## src/rtl/distance_qualifier_if.sv

```systemverilog
// Ranger-side sample stream and deploy-decision outputs of the distance qualifier.
interface distance_qualifier_if;
  logic [19:0] distance_raw;
  logic        dist_valid;
  logic        deploy;
  logic [19:0] dist_avg;
  logic        avg_valid;
  logic        fault;
  logic [1:0]  state_dbg;

  modport master (
    output distance_raw, dist_valid,
    input  deploy, dist_avg, avg_valid, fault, state_dbg
  );

  modport slave (
    input  distance_raw, dist_valid,
    output deploy, dist_avg, avg_valid, fault, state_dbg
  );
endinterface

```

## src/rtl/distance_qualifier.sv

```systemverilog
// Moving-average filter on ranger echo counts, hysteresis plus N-sample
// confirmation for the wheel deploy decision, and a stale-ranger fail-safe.
module distance_qualifier #(
  parameter int unsigned AVG_LOG2   = 2,
  parameter int unsigned DEPLOY_TH  = 58000,
  parameter int unsigned RETRACT_TH = 72500,
  parameter int unsigned CONFIRM    = 3,
  parameter int unsigned STALE_CYC  = 6000000
) (
  input  logic                clk,
  input  logic                rst,
  distance_qualifier_if.slave bus
);

  localparam int unsigned DEPTH = 1 << AVG_LOG2;
  localparam int unsigned SW    = 20 + AVG_LOG2;
  localparam int unsigned FW    = AVG_LOG2 + 1;
  localparam int unsigned TW    = $clog2(STALE_CYC + 1);

  localparam logic [19:0]   DEP_TH     = 20'(DEPLOY_TH);
  localparam logic [19:0]   RET_TH     = 20'(RETRACT_TH);
  localparam logic [3:0]    CONF_LAST  = 4'(CONFIRM - 1);
  localparam logic [FW-1:0] FILL_FULL  = FW'(DEPTH);
  localparam logic [FW-1:0] FILL_LAST  = FW'(DEPTH - 1);
  localparam logic [TW-1:0] STALE_MAX  = TW'(STALE_CYC);
  localparam logic [TW-1:0] STALE_PRE  = TW'(STALE_CYC - 1);

  typedef enum logic [1:0] {
    S_FILL      = 2'b00,
    S_RETRACTED = 2'b01,
    S_DEPLOYED  = 2'b10,
    S_FAULT     = 2'b11
  } state_t;

  state_t        r_state;
  logic [19:0]   r_buf [DEPTH];
  logic [SW-1:0] r_sum;
  logic [FW-1:0] r_fill;
  logic [3:0]    r_confirm;
  logic [TW-1:0] r_stale;
  logic          r_deploy;
  logic          r_fault;
  logic          r_avg_valid;
  logic [19:0]   r_avg;

  logic [SW-1:0] w_sum_next;
  logic          w_full_now;
  logic          w_timeout;
  logic          w_qual;
  logic          w_decide;

  assign w_sum_next = r_sum + SW'(bus.distance_raw) - SW'(r_buf[DEPTH-1]);
  assign w_full_now = (r_fill >= FILL_LAST);
  // A sample arriving on the timeout cycle keeps the ranger alive.
  assign w_timeout  = (r_stale == STALE_PRE) && !bus.dist_valid && (r_state != S_FAULT);
  assign w_qual     = (r_state == S_RETRACTED) ? (r_avg < DEP_TH) : (r_avg > RET_TH);
  assign w_decide   = r_avg_valid && ((r_state == S_RETRACTED) || (r_state == S_DEPLOYED));

  always_ff @(posedge clk or posedge rst) begin
    if (rst) begin
      r_state     <= S_FILL;
      r_deploy    <= 1'b0;
      r_fault     <= 1'b0;
      r_avg_valid <= 1'b0;
      r_avg       <= '0;
      r_sum       <= '0;
      r_fill      <= '0;
      r_confirm   <= '0;
      r_stale     <= '0;
      for (int unsigned i = 0; i < DEPTH; i++) r_buf[i] <= '0;
    end else begin
      r_avg_valid <= 1'b0;

      if (bus.dist_valid)
        r_stale <= '0;
      else if (r_stale != STALE_MAX)
        r_stale <= r_stale + TW'(1);

      if (bus.dist_valid) begin
        if (r_state == S_FAULT) begin
          // Recovery sample restarts the window; deploy stays forced until re-qualified.
          r_buf[0] <= bus.distance_raw;
          for (int unsigned i = 1; i < DEPTH; i++) r_buf[i] <= '0;
          r_sum     <= SW'(bus.distance_raw);
          r_fill    <= FW'(1);
          r_confirm <= '0;
          r_fault   <= 1'b0;
          r_state   <= S_FILL;
        end else begin
          r_buf[0] <= bus.distance_raw;
          for (int unsigned i = 1; i < DEPTH; i++) r_buf[i] <= r_buf[i-1];
          r_sum <= w_sum_next;
          if (r_fill != FILL_FULL) r_fill <= r_fill + FW'(1);
          if (w_full_now) begin
            r_avg_valid <= 1'b1;
            r_avg       <= w_sum_next[SW-1:AVG_LOG2];
          end
          if ((r_state == S_FILL) && (r_fill == FILL_LAST))
            r_state <= r_deploy ? S_DEPLOYED : S_RETRACTED;
        end
      end

      if (w_decide) begin
        if (w_qual) begin
          if (r_confirm == CONF_LAST) begin
            r_confirm <= '0;
            r_deploy  <= (r_state == S_RETRACTED);
            r_state   <= (r_state == S_RETRACTED) ? S_DEPLOYED : S_RETRACTED;
          end else begin
            r_confirm <= r_confirm + 4'd1;
          end
        end else begin
          r_confirm <= '0;
        end
      end

      if (w_timeout) begin
        r_state  <= S_FAULT;
        r_fault  <= 1'b1;
        r_deploy <= 1'b1;
      end
    end
  end

  assign bus.deploy    = r_deploy;
  assign bus.dist_avg  = r_avg;
  assign bus.avg_valid = r_avg_valid;
  assign bus.fault     = r_fault;
  assign bus.state_dbg = r_state;

endmodule
```

## src/flat_wrapper.sv

```systemverilog
// flat-port wrapper written by rule: the top's interface ports become plain ports
module distance_qualifier_flat 
#(
  parameter int unsigned AVG_LOG2   = 2,
  parameter int unsigned DEPLOY_TH  = 58000,
  parameter int unsigned RETRACT_TH = 72500,
  parameter int unsigned CONFIRM    = 3,
  parameter int unsigned STALE_CYC  = 6000000
)
  (clk, rst, bus_distance_raw, bus_dist_valid, bus_deploy, bus_dist_avg, bus_avg_valid, bus_fault, bus_state_dbg);
  distance_qualifier_if bus_i ();
  input  logic clk;
  input  logic rst;
  input wire logic [$bits(bus_i.distance_raw)-1:0] bus_distance_raw;
  input wire logic [$bits(bus_i.dist_valid)-1:0] bus_dist_valid;
  output wire logic [$bits(bus_i.deploy)-1:0] bus_deploy;
  output wire logic [$bits(bus_i.dist_avg)-1:0] bus_dist_avg;
  output wire logic [$bits(bus_i.avg_valid)-1:0] bus_avg_valid;
  output wire logic [$bits(bus_i.fault)-1:0] bus_fault;
  output wire logic [$bits(bus_i.state_dbg)-1:0] bus_state_dbg;
  assign bus_i.distance_raw = bus_distance_raw;
  assign bus_i.dist_valid = bus_dist_valid;
  assign bus_deploy = bus_i.deploy;
  assign bus_dist_avg = bus_i.dist_avg;
  assign bus_avg_valid = bus_i.avg_valid;
  assign bus_fault = bus_i.fault;
  assign bus_state_dbg = bus_i.state_dbg;
  distance_qualifier #(.AVG_LOG2(AVG_LOG2), .DEPLOY_TH(DEPLOY_TH), .RETRACT_TH(RETRACT_TH), .CONFIRM(CONFIRM), .STALE_CYC(STALE_CYC)) u_core (.clk(clk), .rst(rst), .bus(bus_i));
endmodule
```

## config.mk

```make
export PLATFORM = asap7
export DESIGN_NAME = distance_qualifier_flat
export DESIGN_NICKNAME = d
export VERILOG_FILES = /design/src/rtl/distance_qualifier_if.sv /design/src/rtl/distance_qualifier.sv /design/src/flat_wrapper.sv
export SDC_FILE = /design/constraint.sdc
export NUM_CORES = 1
export LEC_CHECK = 0
export BUFFER_PORTS_ARGS = -buffer_cell BUFx2_ASAP7_75t_R
export CORE_MARGIN = 1
export CORE_UTILIZATION = 55
export CORNER = TC
export DETAILED_ROUTE_END_ITERATION = 10
export PLACE_DENSITY = 0.78
export SETUP_SLACK_MARGIN = 30.0
export SLEW_MARGIN = 20
export SYNTH_ARGS = -nofsm -noshare
export SYNTH_HDL_FRONTEND = slang
export SYNTH_SLANG_ARGS = --single-unit
export TNS_END_PERCENT = 30
```

## constraint.sdc

```tcl
# times in ps, capacitances in fF
create_clock -name clk -period 640 [get_ports clk]
set_clock_uncertainty 15 [all_clocks]
set_input_delay 128 -clock clk [delete_from_list [all_inputs] [get_ports clk]]
set_output_delay 128 -clock clk [all_outputs]
set_load 0.5 [all_outputs]
```

## asap7_excerpts/config.mk

```make
# Some lines of asap7/config.mk
# A value set with ?= is a default, which the design's own settings replace.
export DONT_USE_CELLS          = *x1p*_ASAP7* *xp*_ASAP7*
export DONT_USE_CELLS          += SDF* ICG*
export IO_PLACER_H             ?= M4
export IO_PLACER_V             ?= M5
export MIN_ROUTING_LAYER       ?= M2
export MIN_CLK_ROUTING_LAYER   ?= M4
export MAX_ROUTING_LAYER       ?= M7
```

## asap7_excerpts/tech.lef

```lef
# Some lines of asap7/lef/asap7_tech_1x_201209.lef
LAYER M2
  TYPE ROUTING ;
  DIRECTION HORIZONTAL ;
  WIDTH 0.018 ;
  PITCH 0.045 0.036 ;
END M2
LAYER M3
  TYPE ROUTING ;
  DIRECTION VERTICAL ;
  PITCH 0.036 ;
  WIDTH 0.018 ;
END M3
LAYER M4
  TYPE ROUTING ;
  DIRECTION HORIZONTAL ;
  PITCH 0.048 ;
  WIDTH 0.024 ;
END M4
LAYER M5
  TYPE ROUTING ;
  DIRECTION VERTICAL ;
  PITCH 0.048 ;
  WIDTH 0.024 ;
END M5
LAYER M6
  TYPE ROUTING ;
  DIRECTION HORIZONTAL ;
  PITCH 0.064 ;
  WIDTH 0.032 ;
END M6
LAYER M7
  TYPE ROUTING ;
  DIRECTION VERTICAL ;
  PITCH 0.064 ;
  WIDTH 0.032 ;
  TYPE ROUTING ;
  DIRECTION VERTICAL ;
END M7
# Some lines of asap7/lef/asap7sc7p5t_28_R_1x_220121a.lef
SITE asap7sc7p5t
  CLASS CORE ;
  SIZE 0.054 BY 0.270 ;
END asap7sc7p5t
```

## asap7_excerpts/setRC.tcl

```tcl
# Some lines of asap7/setRC.tcl
# Resistance in kohm and capacitance in fF, per um of wire. Final timing uses extracted values instead.
set_layer_rc -layer M2 -resistance 4.62311E-02 -capacitance 1.84542E-01
set_layer_rc -layer M3 -resistance 3.63251E-02 -capacitance 1.53955E-01
set_layer_rc -layer M4 -resistance 2.03083E-02 -capacitance 1.89434E-01
set_layer_rc -layer M5 -resistance 1.93005E-02 -capacitance 1.71593E-01
set_layer_rc -layer M6 -resistance 1.18619E-02 -capacitance 1.76146E-01
set_layer_rc -layer M7 -resistance 1.25311E-02 -capacitance 1.47030E-01
set_wire_rc -signal -resistance 3.23151E-02 -capacitance 1.73323E-01
set_wire_rc -clock -resistance 5.13971E-02 -capacitance 1.44549E-01
```

## asap7_excerpts/cells.lib

```liberty
/* Parts of the Liberty data used for synthesis and timing (excerpt, values as in the source).
   Cells: for some kinds of gate, the type with the most instances after synthesis of the first run.
   It also covers part of the worst setup path after synthesis of the first run. Delay tables are
   given for some arcs of that path, cut to the rows and columns near its slews and loads. Where
   several tables fit an arc's edges, the slowest sets its delay; tables that set no delay on this
   path are left out. The other tables are samples, cut to their first index points. All files have
   the units and conditions of the first. Everything else is left out. */
/* asap7/lib/NLDM/asap7sc7p5t_INVBUF_RVT_TT_nldm_220122.lib.gz */
library (asap7sc7p5t_INVBUF_RVT_TT_nldm_211120) {
  delay_model : table_lookup;
  capacitive_load_unit (1,ff);
  leakage_power_unit : "1pW";
  time_unit : "1ps";
  voltage_unit : "1V";
  input_threshold_pct_fall : 50;
  input_threshold_pct_rise : 50;
  nom_temperature : 25;
  nom_voltage : 0.7;
  output_threshold_pct_fall : 50;
  output_threshold_pct_rise : 50;
  slew_lower_threshold_pct_fall : 10;
  slew_lower_threshold_pct_rise : 10;
  slew_upper_threshold_pct_fall : 90;
  slew_upper_threshold_pct_rise : 90;
  operating_conditions (PVT_0P7V_25C) {
    process : 1;
    temperature : 25;
    voltage : 0.7;
  }
  lu_table_template (delay_template_7x7_x1) {
    variable_1 : input_net_transition;
    variable_2 : total_output_net_capacitance;
  }
  cell (INVx1_ASAP7_75t_R) {
    area : 0.04374;
    leakage_power () {
      value : 51.1588;
    }
    pin (Y) {
      direction : output;
      function : "!A";
      timing () {
        related_pin : "A";
        timing_sense : negative_unate;
        timing_type : combinational;
        cell_rise (delay_template_7x7_x1) {
          index_1 ("40, 80, 160");
          index_2 ("1.44, 2.88, 5.76");
          values ( \
            "20.6986, 28.2361, 39.9619", \
            "28.1233, 38.7407, 54.3196", \
            "38.3047, 53.061, 74.7708" \
          );
        }
      }
    }
    pin (A) {
      direction : input;
      capacitance : 0.619928;
    }
  }
}
/* asap7/lib/NLDM/asap7sc7p5t_SEQ_RVT_TT_nldm_220123.lib */
library (asap7sc7p5t_SEQ_RVT_TT_nldm_220123) {
  power_lut_template (passive_power_template_7x1) {
    variable_1 : input_transition_time;
  }
  cell (DFFASRHQNx1_ASAP7_75t_R) {
    area : 0.37908;
    leakage_power () {
      value : 288.555;
    }
    pin (QN) {
      direction : output;
      function : "IQN";
    }
    pin (CLK) {
      direction : input;
      capacitance : 0.462899;
      internal_power () {
        when : "(!D * !RESETN * !SETN * !QN)";
        rise_power (passive_power_template_7x1) {
          index_1 ("5, 10, 20");
          values ( \
            "0.267014, 0.264108, 0.259228" \
          );
        }
      }
    }
    pin (D) {
      direction : input;
      capacitance : 0.561679;
    }
    pin (RESETN) {
      direction : input;
      capacitance : 0.73979;
    }
    pin (SETN) {
      direction : input;
      capacitance : 1.07945;
    }
    ff (IQN,IQNN) {
      clear : "!SETN";
      clocked_on : "CLK";
      next_state : "!D";
      preset : "!RESETN";
    }
  }
}
/* asap7/lib/NLDM/asap7sc7p5t_SIMPLE_RVT_TT_nldm_211120.lib.gz */
library (asap7sc7p5t_SIMPLE_RVT_TT_nldm_211120) {
  lu_table_template (delay_template_7x7_x1) {
    variable_1 : input_net_transition;
    variable_2 : total_output_net_capacitance;
  }
  cell (AND4x1_ASAP7_75t_R) {
    area : 0.10206;
    pin (Y) {
      direction : output;
      function : "(A * B * C * D)";
      timing () {
        related_pin : "A";
        timing_sense : positive_unate;
        timing_type : combinational;
        cell_fall (delay_template_7x7_x1) {
          index_1 ("10, 20, 40");
          index_2 ("0.72, 1.44");
          values ( \
            "15.8828, 18.5594", \
            "19.2464, 21.9244", \
            "23.9069, 26.7609" \
          );
        }
      }
    }
    pin (A) {
      direction : input;
      capacitance : 0.59462;
    }
    pin (B) {
      direction : input;
      capacitance : 0.552521;
    }
    pin (C) {
      direction : input;
      capacitance : 0.549304;
    }
    pin (D) {
      direction : input;
      capacitance : 0.567779;
    }
  }
  cell (MAJx2_ASAP7_75t_R) {
    area : 0.13122;
    pin (Y) {
      direction : output;
      function : "(A * B) + (A * C) + (B * C)";
      timing () {
        related_pin : "C";
        timing_sense : positive_unate;
        timing_type : combinational;
        when : "(!A * B)";
        cell_fall (delay_template_7x7_x1) {
          index_1 ("20, 40, 80");
          index_2 ("1.44, 2.88");
          values ( \
            "31.6061, 35.1627", \
            "36.8218, 40.3671", \
            "44.6411, 48.3506" \
          );
        }
      }
    }
    pin (A) {
      direction : input;
      capacitance : 0.597618;
    }
    pin (B) {
      direction : input;
      capacitance : 1.12771;
    }
    pin (C) {
      direction : input;
      capacitance : 0.95901;
    }
  }
  cell (OR2x2_ASAP7_75t_R) {
    area : 0.08748;
    pin (Y) {
      direction : output;
      function : "(A) + (B)";
      timing () {
        related_pin : "B";
        timing_sense : positive_unate;
        timing_type : combinational;
        cell_fall (delay_template_7x7_x1) {
          index_1 ("20, 40, 80");
          index_2 ("1.44, 2.88");
          values ( \
            "27.3217, 30.7461", \
            "33.2661, 36.7419", \
            "41.655, 45.286" \
          );
        }
      }
    }
    pin (A) {
      direction : input;
      capacitance : 0.506717;
    }
    pin (B) {
      direction : input;
      capacitance : 0.520764;
    }
  }
  cell (OR3x1_ASAP7_75t_R) {
    area : 0.08748;
    leakage_power () {
      value : 98.7865;
    }
    pin (Y) {
      direction : output;
      function : "(A) + (B) + (C)";
    }
    pin (A) {
      direction : input;
      capacitance : 0.591509;
    }
    pin (B) {
      direction : input;
      capacitance : 0.553062;
    }
    pin (C) {
      direction : input;
      capacitance : 0.553348;
    }
  }
}
```

Word-level counts from Yosys, hierarchy flattened
Index checks and enable logic that the tools add are counted.
Storage, ports and cells
  logic and storage cells: 83
  output and inout port bits: 25
  flip-flop bits (word level): 157
  bits of input ports: 23
Operators by class
  equality and inequality tests: 9
  bitwise logic cells: 1
  muxes and demuxes: 31
  add/subtract/negate cells: 5
  reductions and logical operators: 21
  order comparisons: 3
Operators by type and width (number)
  $mux 60: 1
  $mux 23: 2
  $add 23x1->23 const B: 1
  $eq 23x23->1 const B: 1
  $ne 23x23->1 const B: 1
  $add 22x20->22: 1
  $mux 22: 1
  $sub 22x20->22: 1
  $gt 20x17->1 const B: 1
  $lt 20x16->1 const B: 1
  $mux 4: 5
  $mux 2: 9
  $reduce_bool 2->1: 9
  $mux 1: 11
  $mux 3: 2
  $reduce_and 2->1: 3
  $reduce_and 3->1: 2
  $add 4x1->4 const B: 1
  $eq 2x2->1 const B: 2
  $eq 4x2->1 const B: 1
  $logic_and 1x1->1: 4
  $add 3x1->3 const B: 1
  $eq 3x2->1 const B: 1
  $ge 3x2->1 const B: 1
  other kinds (7): 7

Logic depth before layout (Yosys ltp)
Gate-level depths: netlist of the first run.
  depth after elaboration: 9
  mapped depth: 12

Worst setup path before layout of the first run
OpenSTA, ideal clock, no wires.
  kind: in2reg
  from: input port bus_distance_raw[1]
  to: register u_core.r_sum[20]
  arrival time: 504.3 ps
  library setup time: 20.7 ps
  stages on the path: 12
  path buffers: 0
  required time: 604.3 ps
  slack: 100.0 ps
  cells stage by stage: INVx1 -> FAx1 -> INVx1 -> FAx1 -> MAJx2 -> AO211x2 -> AND4x1 -> OR3x1 -> OR2x2 -> AO221x1 -> XOR2x2 -> AO22x1
Between the ends
  word-level cells in the longest chain between the ends: 3
Ends and longest elaborated chain
  from (decl): RTL line flat_wrapper.sv:14  | input wire logic [$bits(bus_i.distance_raw)-1:0] bus_distance_raw;
  $add 22x20->22: RTL line distance_qualifier.sv:52  | assign w_sum_next = r_sum + SW'(bus.distance_raw) - SW'(r_buf[DEPTH-1]);
  $sub 22x20->22: RTL line distance_qualifier.sv:52
  $mux 22: RTL line distance_qualifier.sv:80  | if (r_state == S_FAULT) begin
  to (signal assigned): RTL line distance_qualifier.sv:84  | r_sum <= SW'(bus.distance_raw);
  to (signal assigned): RTL line distance_qualifier.sv:92  | r_sum <= w_sum_next;
  to (decl): RTL line distance_qualifier.sv:37  | logic [SW-1:0] r_sum;
Every way passes these cells.
A chain may end at the register's enable or synchronous reset.

Final worst setup path of the first run
  from: register u_core.r_sum[1]
  to: register u_core.r_sum[20]
Between the ends
  word-level cells in the longest chain between the ends: 3
Ends and longest elaborated chain (RTL line)
  $add 22x20->22: distance_qualifier.sv:52
  $sub 22x20->22: distance_qualifier.sv:52
  $mux 22: distance_qualifier.sv:80
Every way passes these cells.

Cells and area after synthesis of the first run, for the excerpt's cell types
Cells by type
  DFFASRHQNx1: number 157, total area 59.516 um^2
  INVx1: number 103, total area 4.505 um^2
  OR3x1: number 86, total area 7.523 um^2
  MAJx2: number 23, total area 3.018 um^2
  OR2x2: number 13, total area 1.137 um^2
  AND4x1: number 8, total area 0.816 um^2
  other types (32): number 497, total area 54.617 um^2
  total: number 887, total area 131.133 um^2

Slew, load and delay along the worst setup path after synthesis of the first run
OpenSTA, ideal clock, no wires.
Start of the path
  kind: in2reg
  arrival at the input port: 128.0 ps
Arc by arc
  INVx1: arc A->Y, transitions rise->fall, input transition 0.0 ps, fanout 2, output load 2.32 fF, arc delay 9.5 ps
  FAx1: arc A->CON, transitions fall->rise, input transition 16.8 ps, fanout 5, output load 4.16 fF, arc delay 50.1 ps
  FAx1: arc CON->SN, transitions rise->fall, input transition 91.5 ps, fanout 3, output load 1.76 fF, arc delay 34.3 ps
  INVx1: arc A->Y, transitions fall->rise, input transition 44.7 ps, fanout 1, output load 1.49 fF, arc delay 21.9 ps
  FAx1: arc CI->CON, transitions rise->fall, input transition 25.0 ps, fanout 2, output load 1.79 fF, arc delay 26.9 ps
  MAJx2: arc C->Y, transitions fall->fall, input transition 37.0 ps, fanout 2, output load 1.81 fF, arc delay 37.0 ps
  AO211x2: arc A2->Y, transitions fall->fall, input transition 15.3 ps, fanout 3, output load 2.66 fF, arc delay 29.3 ps
  AND4x1: arc A->Y, transitions fall->fall, input transition 14.8 ps, fanout 1, output load 0.59 fF, arc delay 17.0 ps
  OR3x1: arc A->Y, transitions fall->fall, input transition 7.8 ps, fanout 3, output load 2.11 fF, arc delay 32.7 ps
  OR2x2: arc B->Y, transitions fall->fall, input transition 21.2 ps, fanout 3, output load 2.56 fF, arc delay 30.3 ps
  AO221x1: arc B2->Y, transitions fall->fall, input transition 15.0 ps, fanout 1, output load 0.96 fF, arc delay 31.4 ps
  XOR2x2: arc B->Y, transitions fall->rise, input transition 13.9 ps, fanout 2, output load 1.01 fF, arc delay 34.5 ps
  AO22x1: arc B2->Y, transitions rise->rise, input transition 10.9 ps, fanout 1, output load 0.56 fF, arc delay 21.5 ps
At the end point
  arrival time: 504.3 ps
  required time: 604.3 ps
  slack: 100.0 ps

==> results of run 1 <==
-- final cells by class --
cell class | count | area (um^2)
Clock inverter | 11 | 1.60
Tie cell | 157 | 6.87
Fill cell | 1240 | 84.6
Tap cell | 112 | 3.27
Timing Repair Buffer | 54 | 4.29
Inverter | 103 | 4.59
Multi-Input combinational cell | 582 | 63.8
Sequential cell | 157 | 59.5
Clock buffer | 21 | 4.16
-- kinds of logic (layout without fill, tap and decap cells) --
kind of cell | count (synthesis) | after routing
buf+inv | 147 | 189
xor+xnor | 50 | 50
flops | 157 | 157
other cells | 1 | 157
fa+ha+maj | 43 | 43
simple gates | 267 | 267
compound gates | 222 | 222
-- cell usage after synthesis, types with 5 or more instances --
cell,count
NOR2x1,10
INVx1,103
OR2x2,13
OAI21x1,79
AOI21x1,10
AO221x1,5
AO21x1,47
FAx1,20
AND3x1,34
NAND2x1,55
MAJx2,23
OA211x2,16
OR4x1,5
OA21x2,50
BUFx2,43
AND4x1,8
DFFASRHQNx1,157
XOR2x2,34
AND2x2,46
OR3x1,86
XNOR2x2,16
-- path summary, 6_finish.rpt --
path	to	from	slack, ps
min reg2reg	u_core.r_buf[48]$_DFFE_PP0P_	u_core.r_buf[48]$_DFFE_PP0P_	40
min in group asynchronous	u_core.r_stale[21]$_DFFE_PP0P_	rst	48
max in group asynchronous	u_core.r_sum[3]$_DFFE_PP0P_	rst	406
max	u_core.r_sum[20]$_DFFE_PP0P_	u_core.r_sum[1]$_DFFE_PP0P_	139
max reg2reg	u_core.r_sum[20]$_DFFE_PP0P_	u_core.r_sum[1]$_DFFE_PP0P_	139
min	u_core.r_buf[48]$_DFFE_PP0P_	u_core.r_buf[48]$_DFFE_PP0P_	40
-- critical path, delay by kind of cell, from the launching register on --
family | cells | cell delay [ps]
xor+xnor | 1 | 35
flops | 1 | 72
simple gates | 3 | 85
compound gates | 3 | 84
fa+ha+maj | 3 | 165
buf+inv | 1 | 25
-- flip-flops by register name (all words and copies together) (netlist names) --
register	flops
u_core.r_buf	80
u_core.r_confirm	4
u_core.bus.deploy	1
u_core.bus.state_dbg	2
u_core.r_stale	23
u_core.r_fill	3
u_core.bus.dist_avg	20
u_core.r_sum	22
u_core.bus.avg_valid	1
u_core.bus.fault	1
-- per-layer routing --
metal / GRT usage, % / wire [um]
M2: 23.9 / 881
M3: 18.5 / 1150
M4: 2.33 / 220
M5: 2.13 / 51
M6: 0 / 0
M7: 0 / 0
-- stage by stage --
stage                     power (W)  hold WS (ps)  setup slack [ps]  utilization [%]
after floorplan             0.00139          38.9              70.5                -
after global routing        0.00184          42.1               121             63.7
after CTS                   0.00178          40.6               137             63.7
final                       0.00178          39.8               139             63.7
after global placement      0.00150          40.5              60.4             61.2
after detailed placement    0.00151          41.1              57.0             61.2
-- power groups by stage --
stage | clock (W) | combinational, W | sequential [W]
floorplan | 0 | 0.000944 | 0.000443
finish | 0.000269 | 0.00106 | 0.000450
global placement | 0 | 0.00105 | 0.000453
CTS | 0.000272 | 0.00106 | 0.000450
global route | 0.000282 | 0.00111 | 0.000456
detailed placement | 0 | 0.00105 | 0.000455
==> impl_metrics.json, run 1 <==
{
  "worst_ep_required_time_ps": 692,
  "fin_cells": 1197,
  "grt_pass1_wl_mm": 3.83,
  "core_um2": 233,
  "placement_rows": 56,
  "power_frac_clock_pct": 15.2,
  "drive_above_1_share_pct": 26.9,
  "synth_area_per_cell_um2": 0.148,
  "min_period_over_period_pct": 78.3,
  "hold_path_class": "flip-flop to flip-flop",
  "drcViolationCount": 0,
  "viasPerCell": 7.18,
  "fin_tns_setup_ps": 0,
  "placedCellCount": 1165,
  "synth_flop_cell": "DFFASRHQNx1",
  "grt_use_total_pct": 9.52,
  "drt_iter0_markers": 275,
  "place_area_um2": 142,
  "synth_xor_area_share_pct": 6.12,
  "synth-seq-cells": 157,
  "rr_worst_depth": 11,
  "clk_path_buf_depth": 2,
  "synth-simple-area-share_pct": 18.3,
  "finalInstanceArea_um2": 148,
  "synth_compound_area_share_pct": 18.8,
  "io_buffers": 47,
  "dieArea_um2": 304,
  "setup_viol_count_final": 0,
  "async_flop_share_pct": 100,
  "diodes": 0,
  "path_clk_slew_ps": 18,
  "netlist_area_um2": 131,
  "antenna_left": 0,
  "grt_start_max_net_pins": 101,
  "dieHeight_um": 17.4,
  "p_int_w": 0.00107,
  "place.gp.congestion": 0.585,
  "crit_chain": "FAx1 -> INVx1 -> FAx1 -> MAJx2 -> AO211x2 -> AND4x1 -> OR3x1 -> OR2x2 -> AO221x1 -> XOR2x2 -> AO22x1",
  "wl_per_cell_um": 1.92,
  "rsz0062_at_grt": "no",
  "syn2layout_area_growth_pct": 13.0,
  "worst_path_most_repeated_cell": "FAx1",
  "clkLatencyLatePin_ps": 87,
  "pin_count": 48,
  "syn-instance-count": 887,
  "crit_fanout": 5,
  "max_stage_delay_ps": 98,
  "cts-root-buf": "BUFx4",
  "hold_violations": 0,
  "cts_tree": "done",
  "dp_hpwl_mm": 1.63,
  "power_per_cell_area_nw_per_um2": 12000,
  "end_kind": "flip-flop",
  "dr_total_vias": 8590,
  "startpoint_type": "flip-flop",
  "ys_seq_area_share_pct": 45.4,
  "postCtsSetupBuffers": 0,
  "post_cts_resized": 0,
  "outcome": "completed",
  "cts_hold_buf": 0,
  "maxSlewHeadroom_pct": 26.7,
  "min_period_ps": 501,
  "switchingPower_w": 0.000702,
  "cp_data_arrival_time_ps": 552,
  "synth_top_area_share_pct": 45.4,
  "routed_wl_mm": 2.30,
  "grt_pass1_vias": 7679,
  "swShare_pct": 39.5,
  "worstMarginPinSlew_ps": 234,
  "synthAdderAreaFrac_pct": 5.41,
  "yosys.area.top_type": "DFFASRHQNx1",
  "p_leak_nw": 93.1,
  "htreeDepth": 4,
  "grt_overflow": 0,
  "finalMaxSlewViolations": 0,
  "yosysUniqueCellTypes": 38,
  "peakVddDrop_v": 0.00513,
  "start_util_pct": 56.4,
  "numCtsBuffers": 17,
  "pwr-share-seq_pct": 25.3,
  "numClockSinks": 157,
  "fmax_ghz": 2.00,
  "dr.pass1.iters": 4,
  "slowest_stage": "FAx1",
  "nets": 1115,
  "die_w_um": 17.4,
  "synth_comb_area_leader": "compound AO/OA/AOI/OAI gates",
  "whs_path_depth": 1,
  "final_cell_mix": "DFFASRHQNx1, TIEHIx1, INVx1",
  "max_cap_violations": 0,
  "ys_warn_count": 1,
  "critPathKind": "flip-flop to flip-flop",
  "synthTopCellsByArea": "DFFASRHQNx1, OAI21x1, OR3x1, XOR2x2, OA21x2",
  "power_frac_comb_pct": 59.5
}
(Power assumes the default switching activity.)
==> run 2, diff against run 1 <==
--- a/config.mk
+++ b/config.mk
@@ -10,7 +10,7 @@
 export CORE_UTILIZATION = 55
 export CORNER = TC
 export DETAILED_ROUTE_END_ITERATION = 10
-export PLACE_DENSITY = 0.78
+export PLACE_DENSITY = 0.81
 export SETUP_SLACK_MARGIN = 30.0
 export SLEW_MARGIN = 20
 export SYNTH_ARGS = -nofsm -noshare
==> constraint.sdc (replaced) <==
# times in ps, capacitances in fF
create_clock -name clk -period 440 [get_ports clk]
set_clock_uncertainty 15 [all_clocks]
set_input_delay 88 -clock clk [delete_from_list [all_inputs] [get_ports clk]]
set_output_delay 88 -clock clk [all_outputs]
set_load 0.5 [all_outputs]
==> run 2 against run 1 <==
  * The flow now finishes with violations (negative setup slack)
  * First-iteration DRC count fell by 32%
  * Worst hold slack got worse by 29 ps
  * Die area did not move
  * Global-route usage rose by 0.32 points
  * Final cell count rose by 7.8%
  * Non-clock buffer count rose by 93
  * Maximum frequency rose by 9.9%
  * Clock power rose by 37%
  * Design area rose by 5.6%
  * Combinational power rose by 72%
  * Critical endpoint is now u_core.bus.dist_avg[8]$_DFFE_PP0P_
  * Worst setup slack got worse by 150 ps
  * Via count rose by 4.9%
==> impl_metrics.json, run 2 (same netlist as run 1, synthesis figures left out) <==
{
  "drcViolationCount": 0,
  "finalMaxSlewViolations": 0,
  "diodes": 0,
  "dieHeight_um": 17.4,
  "crit_fanout": 3,
  "fin_hold_ws_ps": 10.8,
  "start_util_pct": 56.4,
  "antenna_left": 0,
  "final_util_pct": 67.2,
  "core_um2": 233,
  "setup_viol_count_final": 11,
  "place.gp.congestion": 0.562,
  "peakVddDrop_v": 0.00790,
  "hold_violations": 0,
  "r2r-start": "u_core.r_buf[1]$_DFFE_PP0P_",
  "fillCellCount": 1168,
  "grt_use_total_pct": 9.84,
  "hold-path-endpoint": "u_core.r_stale[8]$_DFFE_PP0P_",
  "reg_top3": "u_core.r_buf x80, u_core.r_stale x23, u_core.r_sum x22",
  "rr_worst_depth": 14,
  "final_cell_mix": "DFFASRHQNx1, TIEHIx1, INVx1",
  "rsz0062_at_grt": "yes",
  "io_buffers": 47,
  "die_w_um": 17.4,
  "grt_start_max_net_pins": 157,
  "wl_per_cell_um": 1.86,
  "worst_ep_required_time_ps": 490,
  "cp_data_arrival_time_ps": 506,
  "path_delay_family": "adder cells",
  "p_leak_nw": 105,
  "dieArea_um2": 304,
  "violations": "negative setup slack",
  "cts_tree": "done",
  "largest_register_ffs": 80,
  "grt_pass1_vias": 7952,
  "place_area_um2": 149,
  "startpoint_type": "flip-flop",
  "layout_setup_ws_ps": -15.7,
  "drive_above_1_share_pct": 33.2,
  "whs_path_depth": 2,
  "crit_chain": "INVx1 -> FAx1 -> BUFx3 -> INVx3 -> FAx1 -> MAJx2 -> AO211x2 -> BUFx3 -> AO31x2 -> AO21x1 -> XNOR2x2 -> BUFx3 -> NAND2x1 -> OA21x2",
  "grt_overflow": 0,
  "outcome": "finished with violations",
  "r2r_end": "u_core.bus.dist_avg[8]$_DFFE_PP0P_",
  "numClockSinks": 157,
  "power_per_cell_area_nw_per_um2": 18100,
  "numCtsBuffers": 17,
  "critPathKind": "flip-flop to flip-flop",
  "grt_pass1_wl_mm": 3.94,
  "routed_wl_mm": 2.41,
  "min_period_ps": 456,
  "hold_path_class": "input pin to flip-flop",
  "dp_hpwl_mm": 1.73,
  "end_kind": "flip-flop",
  "min_from": "bus_dist_valid",
  "maxSlewHeadroom_pct": 45.2,
  "max_stage_delay_ps": 62,
  "dr.pass1.iters": 4,
  "viasPerCell": 6.99,
  "clkLatencyLatePin_ps": 86,
  "max_cap_violations": 0,
  "syn2layout_area_growth_pct": 19.3,
  "pin_count": 48,
  "worstMarginPinSlew_ps": 175,
  "placement_rows": 56,
  "slowest_stage": "DFFASRHQNx1",
  "path_clk_slew_ps": 18,
  "path_buf_inv": 5,
  "finalInstanceArea_um2": 156,
  "nets": 1208,
  "drt_iter0_markers": 187,
  "r2r_setup_slack_ps": -16,
  "worst_path_most_repeated_cell": "BUFx3",
  "cts-root-buf": "BUFx4",
  "htreeDepth": 4,
  "min_period_over_period_pct": 104,
  "top_register": "u_core.r_buf",
  "fmax_ghz": 2.19,
  "clk_path_buf_depth": 2,
  "dr_total_vias": 9011
}
run 2: cell count changes in the layout (fill, tap and decap cells not counted), sizes merged:
| cell | before | now |
|---|---|---|
| INV | 112 | 114 |
| BUF | 75 | 168 |
| CKINVDC | 2 | 0 |
run 2: cell type report:
cell class              count  area [um^2]  share of cell area [%]
clock buffers              21         3.89                    2.49
repair buffers            147         13.2                    8.41
inverters                 103         4.65                    2.97
well taps                 112         3.27                    2.09
flip-flops and latches    157         59.5                    38.0
clock inverters            11         1.04                   0.662
tie cells                 157         6.87                    4.39
multi-input cells         582         64.0                    40.9
run 2: what timing repair did:
| action | CTS | global route |
|---|---|---|
| setup endpoints to repair | 28 | 31 |
| hold endpoints to repair | 1 | 1 |
| setup buffers | 7 | 5 |
| pin swaps | 57 | 45 |
| hold buffers | 1 | 1 |
| gates resized for setup | 7 | 3 |
run 2: per-layer routing:
layer / up-vias / track usage [%] / wire (um)
M1: 3338 / - / -
M2: 5018 / 25.5 / 917
M3: 612 / 18.8 / 1160
M4: 43 / 2.27 / 277
M5: 0 / 2.03 / 48
M6: 0 / 0 / 0
M7: - / 0 / 0
run 2: power by group:
part	total, W	internal (W)	switching [W]
Combinational	0.00182	0.00103	0.000784
Sequential	0.000655	0.000538	0.000118
Clock	0.000368	0.000193	0.000174
run 2: stage by stage:
stage / setup WS (ps) / power [W] / instances / setup TNS (ps)
after detailed placement: -72.6 / 0.00241 / 1242 / -1233
after CTS: -15.5 / 0.00281 / 1282 / -93.3
after global routing: -30.2 / 0.00294 / 1290 / -305
after floorplan: -60.0 / 0.00202 / 1043 / -393
final: -15.7 / 0.00284 / 1290 / -130
after global placement: -63.3 / 0.00238 / 1242 / -1009
run 2: worst register-to-register path, delay by kind of cell, from the launching register on:
family	cells	stage delay, ps
buffers and inverters	5	96
adder cells (fa/ha/maj)	3	112
AO/OA/AOI/OAI	4	101
XOR/XNOR	1	39
flip-flops	1	62
AND/OR/NAND/NOR	1	12
run 2: how the worst max path moves through the flow:
stage                                start                                 end  slack [ps]  cells past startpoint
2_1_floorplan          bus_distance_raw[1]        u_core.r_sum[20]$_DFFE_PP0P_         -60                     12
3_3_place_gp           bus_distance_raw[1]        u_core.r_sum[20]$_DFFE_PP0P_         -63                     14
3_5_place_dp           bus_distance_raw[1]        u_core.r_sum[20]$_DFFE_PP0P_         -73                     14
4_1_cts        u_core.r_sum[1]$_DFFE_PP0P_        u_core.r_sum[20]$_DFFE_PP0P_         -15                     12
5_1_grt        u_core.r_buf[1]$_DFFE_PP0P_        u_core.r_sum[20]$_DFFE_PP0P_         -30                     13
6_report       u_core.r_buf[1]$_DFFE_PP0P_  u_core.bus.dist_avg[8]$_DFFE_PP0P_         -16                     14
==> run 3, diff against run 2 <==
--- a/config.mk
+++ b/config.mk
@@ -6,11 +6,12 @@
 export NUM_CORES = 1
 export LEC_CHECK = 0
 export BUFFER_PORTS_ARGS = -buffer_cell BUFx2_ASAP7_75t_R
-export CORE_MARGIN = 1
+export CORE_MARGIN = 0.5
 export CORE_UTILIZATION = 55
 export CORNER = TC
 export DETAILED_ROUTE_END_ITERATION = 10
 export PLACE_DENSITY = 0.81
+export REMOVE_ABC_BUFFERS = 1
 export SETUP_SLACK_MARGIN = 30.0
 export SLEW_MARGIN = 20
 export SYNTH_ARGS = -nofsm -noshare
==> run 3 against run 2 <==
  * The flow finishes with violations (negative hold slack, negative setup slack)
  * Die area is 11% lower
  * Critical path depth fell by 2
  * Design area increased by 0.25%
  * Sequential share of layout area down 0.095 points
  * Sequential cell count did not move
  * Worst hold slack lost 12 ps
==> impl_metrics.json, run 3 (same netlist as run 1, synthesis figures left out) <==
{
  "place.gp.congestion": 0.587,
  "maxSlewHeadroom_pct": 28.6,
  "crit_fanout": 3,
  "diodes": 0,
  "peakVddDrop_v": 0.00821,
  "clk_path_buf_depth": 2,
  "fillCellCount": 1201,
  "routed_wl_mm": 2.46,
  "fmax_ghz": 2.19,
  "fin_hold_ws_ps": -1.55,
  "cts_tree": "done",
  "dieHeight_um": 16.4,
  "core_um2": 237,
  "min_period_over_period_pct": 104,
  "place_worst_setup_slack_ps": -58.6,
  "nets": 1210,
  "layout_setup_ws_ps": -16.7,
  "reg_top3": "u_core.r_buf x80, u_core.r_stale x23, u_core.r_sum x22",
  "grt_use_total_pct": 11.5,
  "htreeDepth": 4,
  "dieArea_um2": 270,
  "drive_above_1_share_pct": 33.1,
  "pin_count": 48,
  "end_kind": "flip-flop",
  "syn2layout_area_growth_pct": 19.6,
  "path_clk_slew_ps": 17,
  "grt_overflow": 0,
  "outcome": "finished with violations",
  "dr.pass1.iters": 4,
  "cts-root-buf": "BUFx4",
  "clkLatencyLatePin_ps": 85,
  "wl_per_cell_um": 1.90,
  "placement_rows": 57,
  "largest_register_ffs": 80,
  "numCtsBuffers": 17,
  "grt_start_max_net_pins": 61,
  "dp_hpwl_mm": 1.74,
  "place_area_um2": 150,
  "min_period_ps": 457,
  "multi_input_area_um2": 64.3,
  "startpoint_type": "flip-flop",
  "drcViolationCount": 0,
  "dr_total_vias": 9070,
  "worstMarginPinSlew_ps": 229,
  "regArea_um2": 59.5,
  "final_cell_mix": "DFFASRHQNx1, TIEHIx1, INVx1",
  "io_buffers": 47,
  "finalInstanceArea_um2": 157,
  "rsz0062_at_grt": "yes",
  "grt_pass1_vias": 8343,
  "cp_data_arrival_time_ps": 506,
  "p_leak_nw": 105,
  "start_util_pct": 55.4,
  "numClockSinks": 157,
  "fin_tns_setup_ps": -113,
  "top_register": "u_core.r_buf",
  "antenna_left": 0,
  "violations": "negative hold slack, negative setup slack",
  "max_cap_violations": 0,
  "grt_pass1_wl_mm": 4.01,
  "viasPerCell": 7.01,
  "finalMaxSlewViolations": 0,
  "hold_violations": 1,
  "power_per_cell_area_nw_per_um2": 18500,
  "hold_path_class": "input pin to async pin",
  "critPathKind": "flip-flop to flip-flop",
  "drt_iter0_markers": 246,
  "setup_viol_count_final": 14,
  "die_w_um": 16.4,
  "worst_ep_required_time_ps": 490
}
==> run 3: timing repair <==
action / CTS / global route
gates resized for setup: 9 / 5
setup buffers: 9 / 4
pin swaps: 51 / 37
hold buffers: 0 / 0
endpoints found under the setup margin: 30 / 31
==> run 3: path summary, 6_finish.rpt <==
path	from	end	slack (ps)	cells past startpoint
max in group asynchronous	rst	u_core.r_sum[2]$_DFFE_PP0P_	257	3
setup reg to reg	u_core.r_buf[1]$_DFFE_PP0P_	u_core.r_sum[20]$_DFFE_PP0P_	-17	12
hold reg to reg	u_core.r_buf[48]$_DFFE_PP0P_	u_core.r_buf[48]$_DFFE_PP0P_	40	1
setup / recovery	u_core.r_buf[1]$_DFFE_PP0P_	u_core.r_sum[20]$_DFFE_PP0P_	-17	12
min in group clk	bus_distance_raw[16]	u_core.r_buf[76]$_DFFE_PP0P_	11	2
hold / removal	rst	u_core.r_buf[70]$_DFFE_PP0P_	-2	2
==> run 3: cell type report <==
type | instances | share of cell area (%)
multi-input combinational | 582 | 41.0
sequential | 157 | 38.0
timing repair buffer | 149 | 8.29
tie | 157 | 4.38
inverter | 103 | 2.94
clock buffer | 21 | 2.55
tap | 114 | 2.12
clock inverter | 11 | 0.781
==> run 3: worst max-delay path, stage by stage, from the launching register on <==
cell and delay (ps):
DFFASRHQNx1 60, INVx1 17, FAx1 63, INVx1 24, FAx1 28, MAJx2 37, AO211x2 27, AND4x1 16
OR3x1 33, OR2x2 28, AO221x1 31, XOR2x2 36, AO22x1 22
==> run 3: power breakdown <==
group | total [W] | internal (W) | switching, W | leakage, nW
clock network | 0.000373 | 0.000199 | 0.000175 | 7.08
registers | 0.000657 | 0.000538 | 0.000119 | 26.8
logic | 0.00187 | 0.00107 | 0.000797 | 71.3
total | 0.00290 | 0.00181 | 0.00109 | 105
==> run 3: per-layer routing <==
| metal | vias to the layer above | track usage (%) | wire length (um) |
|---|---|---|---|
| M1 | 3343 | - | - |
| M2 | 5153 | 28.0 | 877 |
| M3 | 517 | 24.0 | 1300 |
| M4 | 57 | 2.12 | 234 |
| M5 | 0 | 2.25 | 44 |
| M6 | 0 | 0 | 0 |
| M7 | - | 0 | 0 |
==> run 3: stage by stage <==
stage | total power, W | std cells | utilization (%)
final | 0.00290 | 1294 | 66.2
after global placement | 0.00242 | 1249 | 63.2
after detailed placement | 0.00244 | 1249 | 63.2
after global routing | 0.00300 | 1294 | 66.2
after CTS | 0.00286 | 1290 | 66.0
after floorplan | 0.00200 | 999 | -
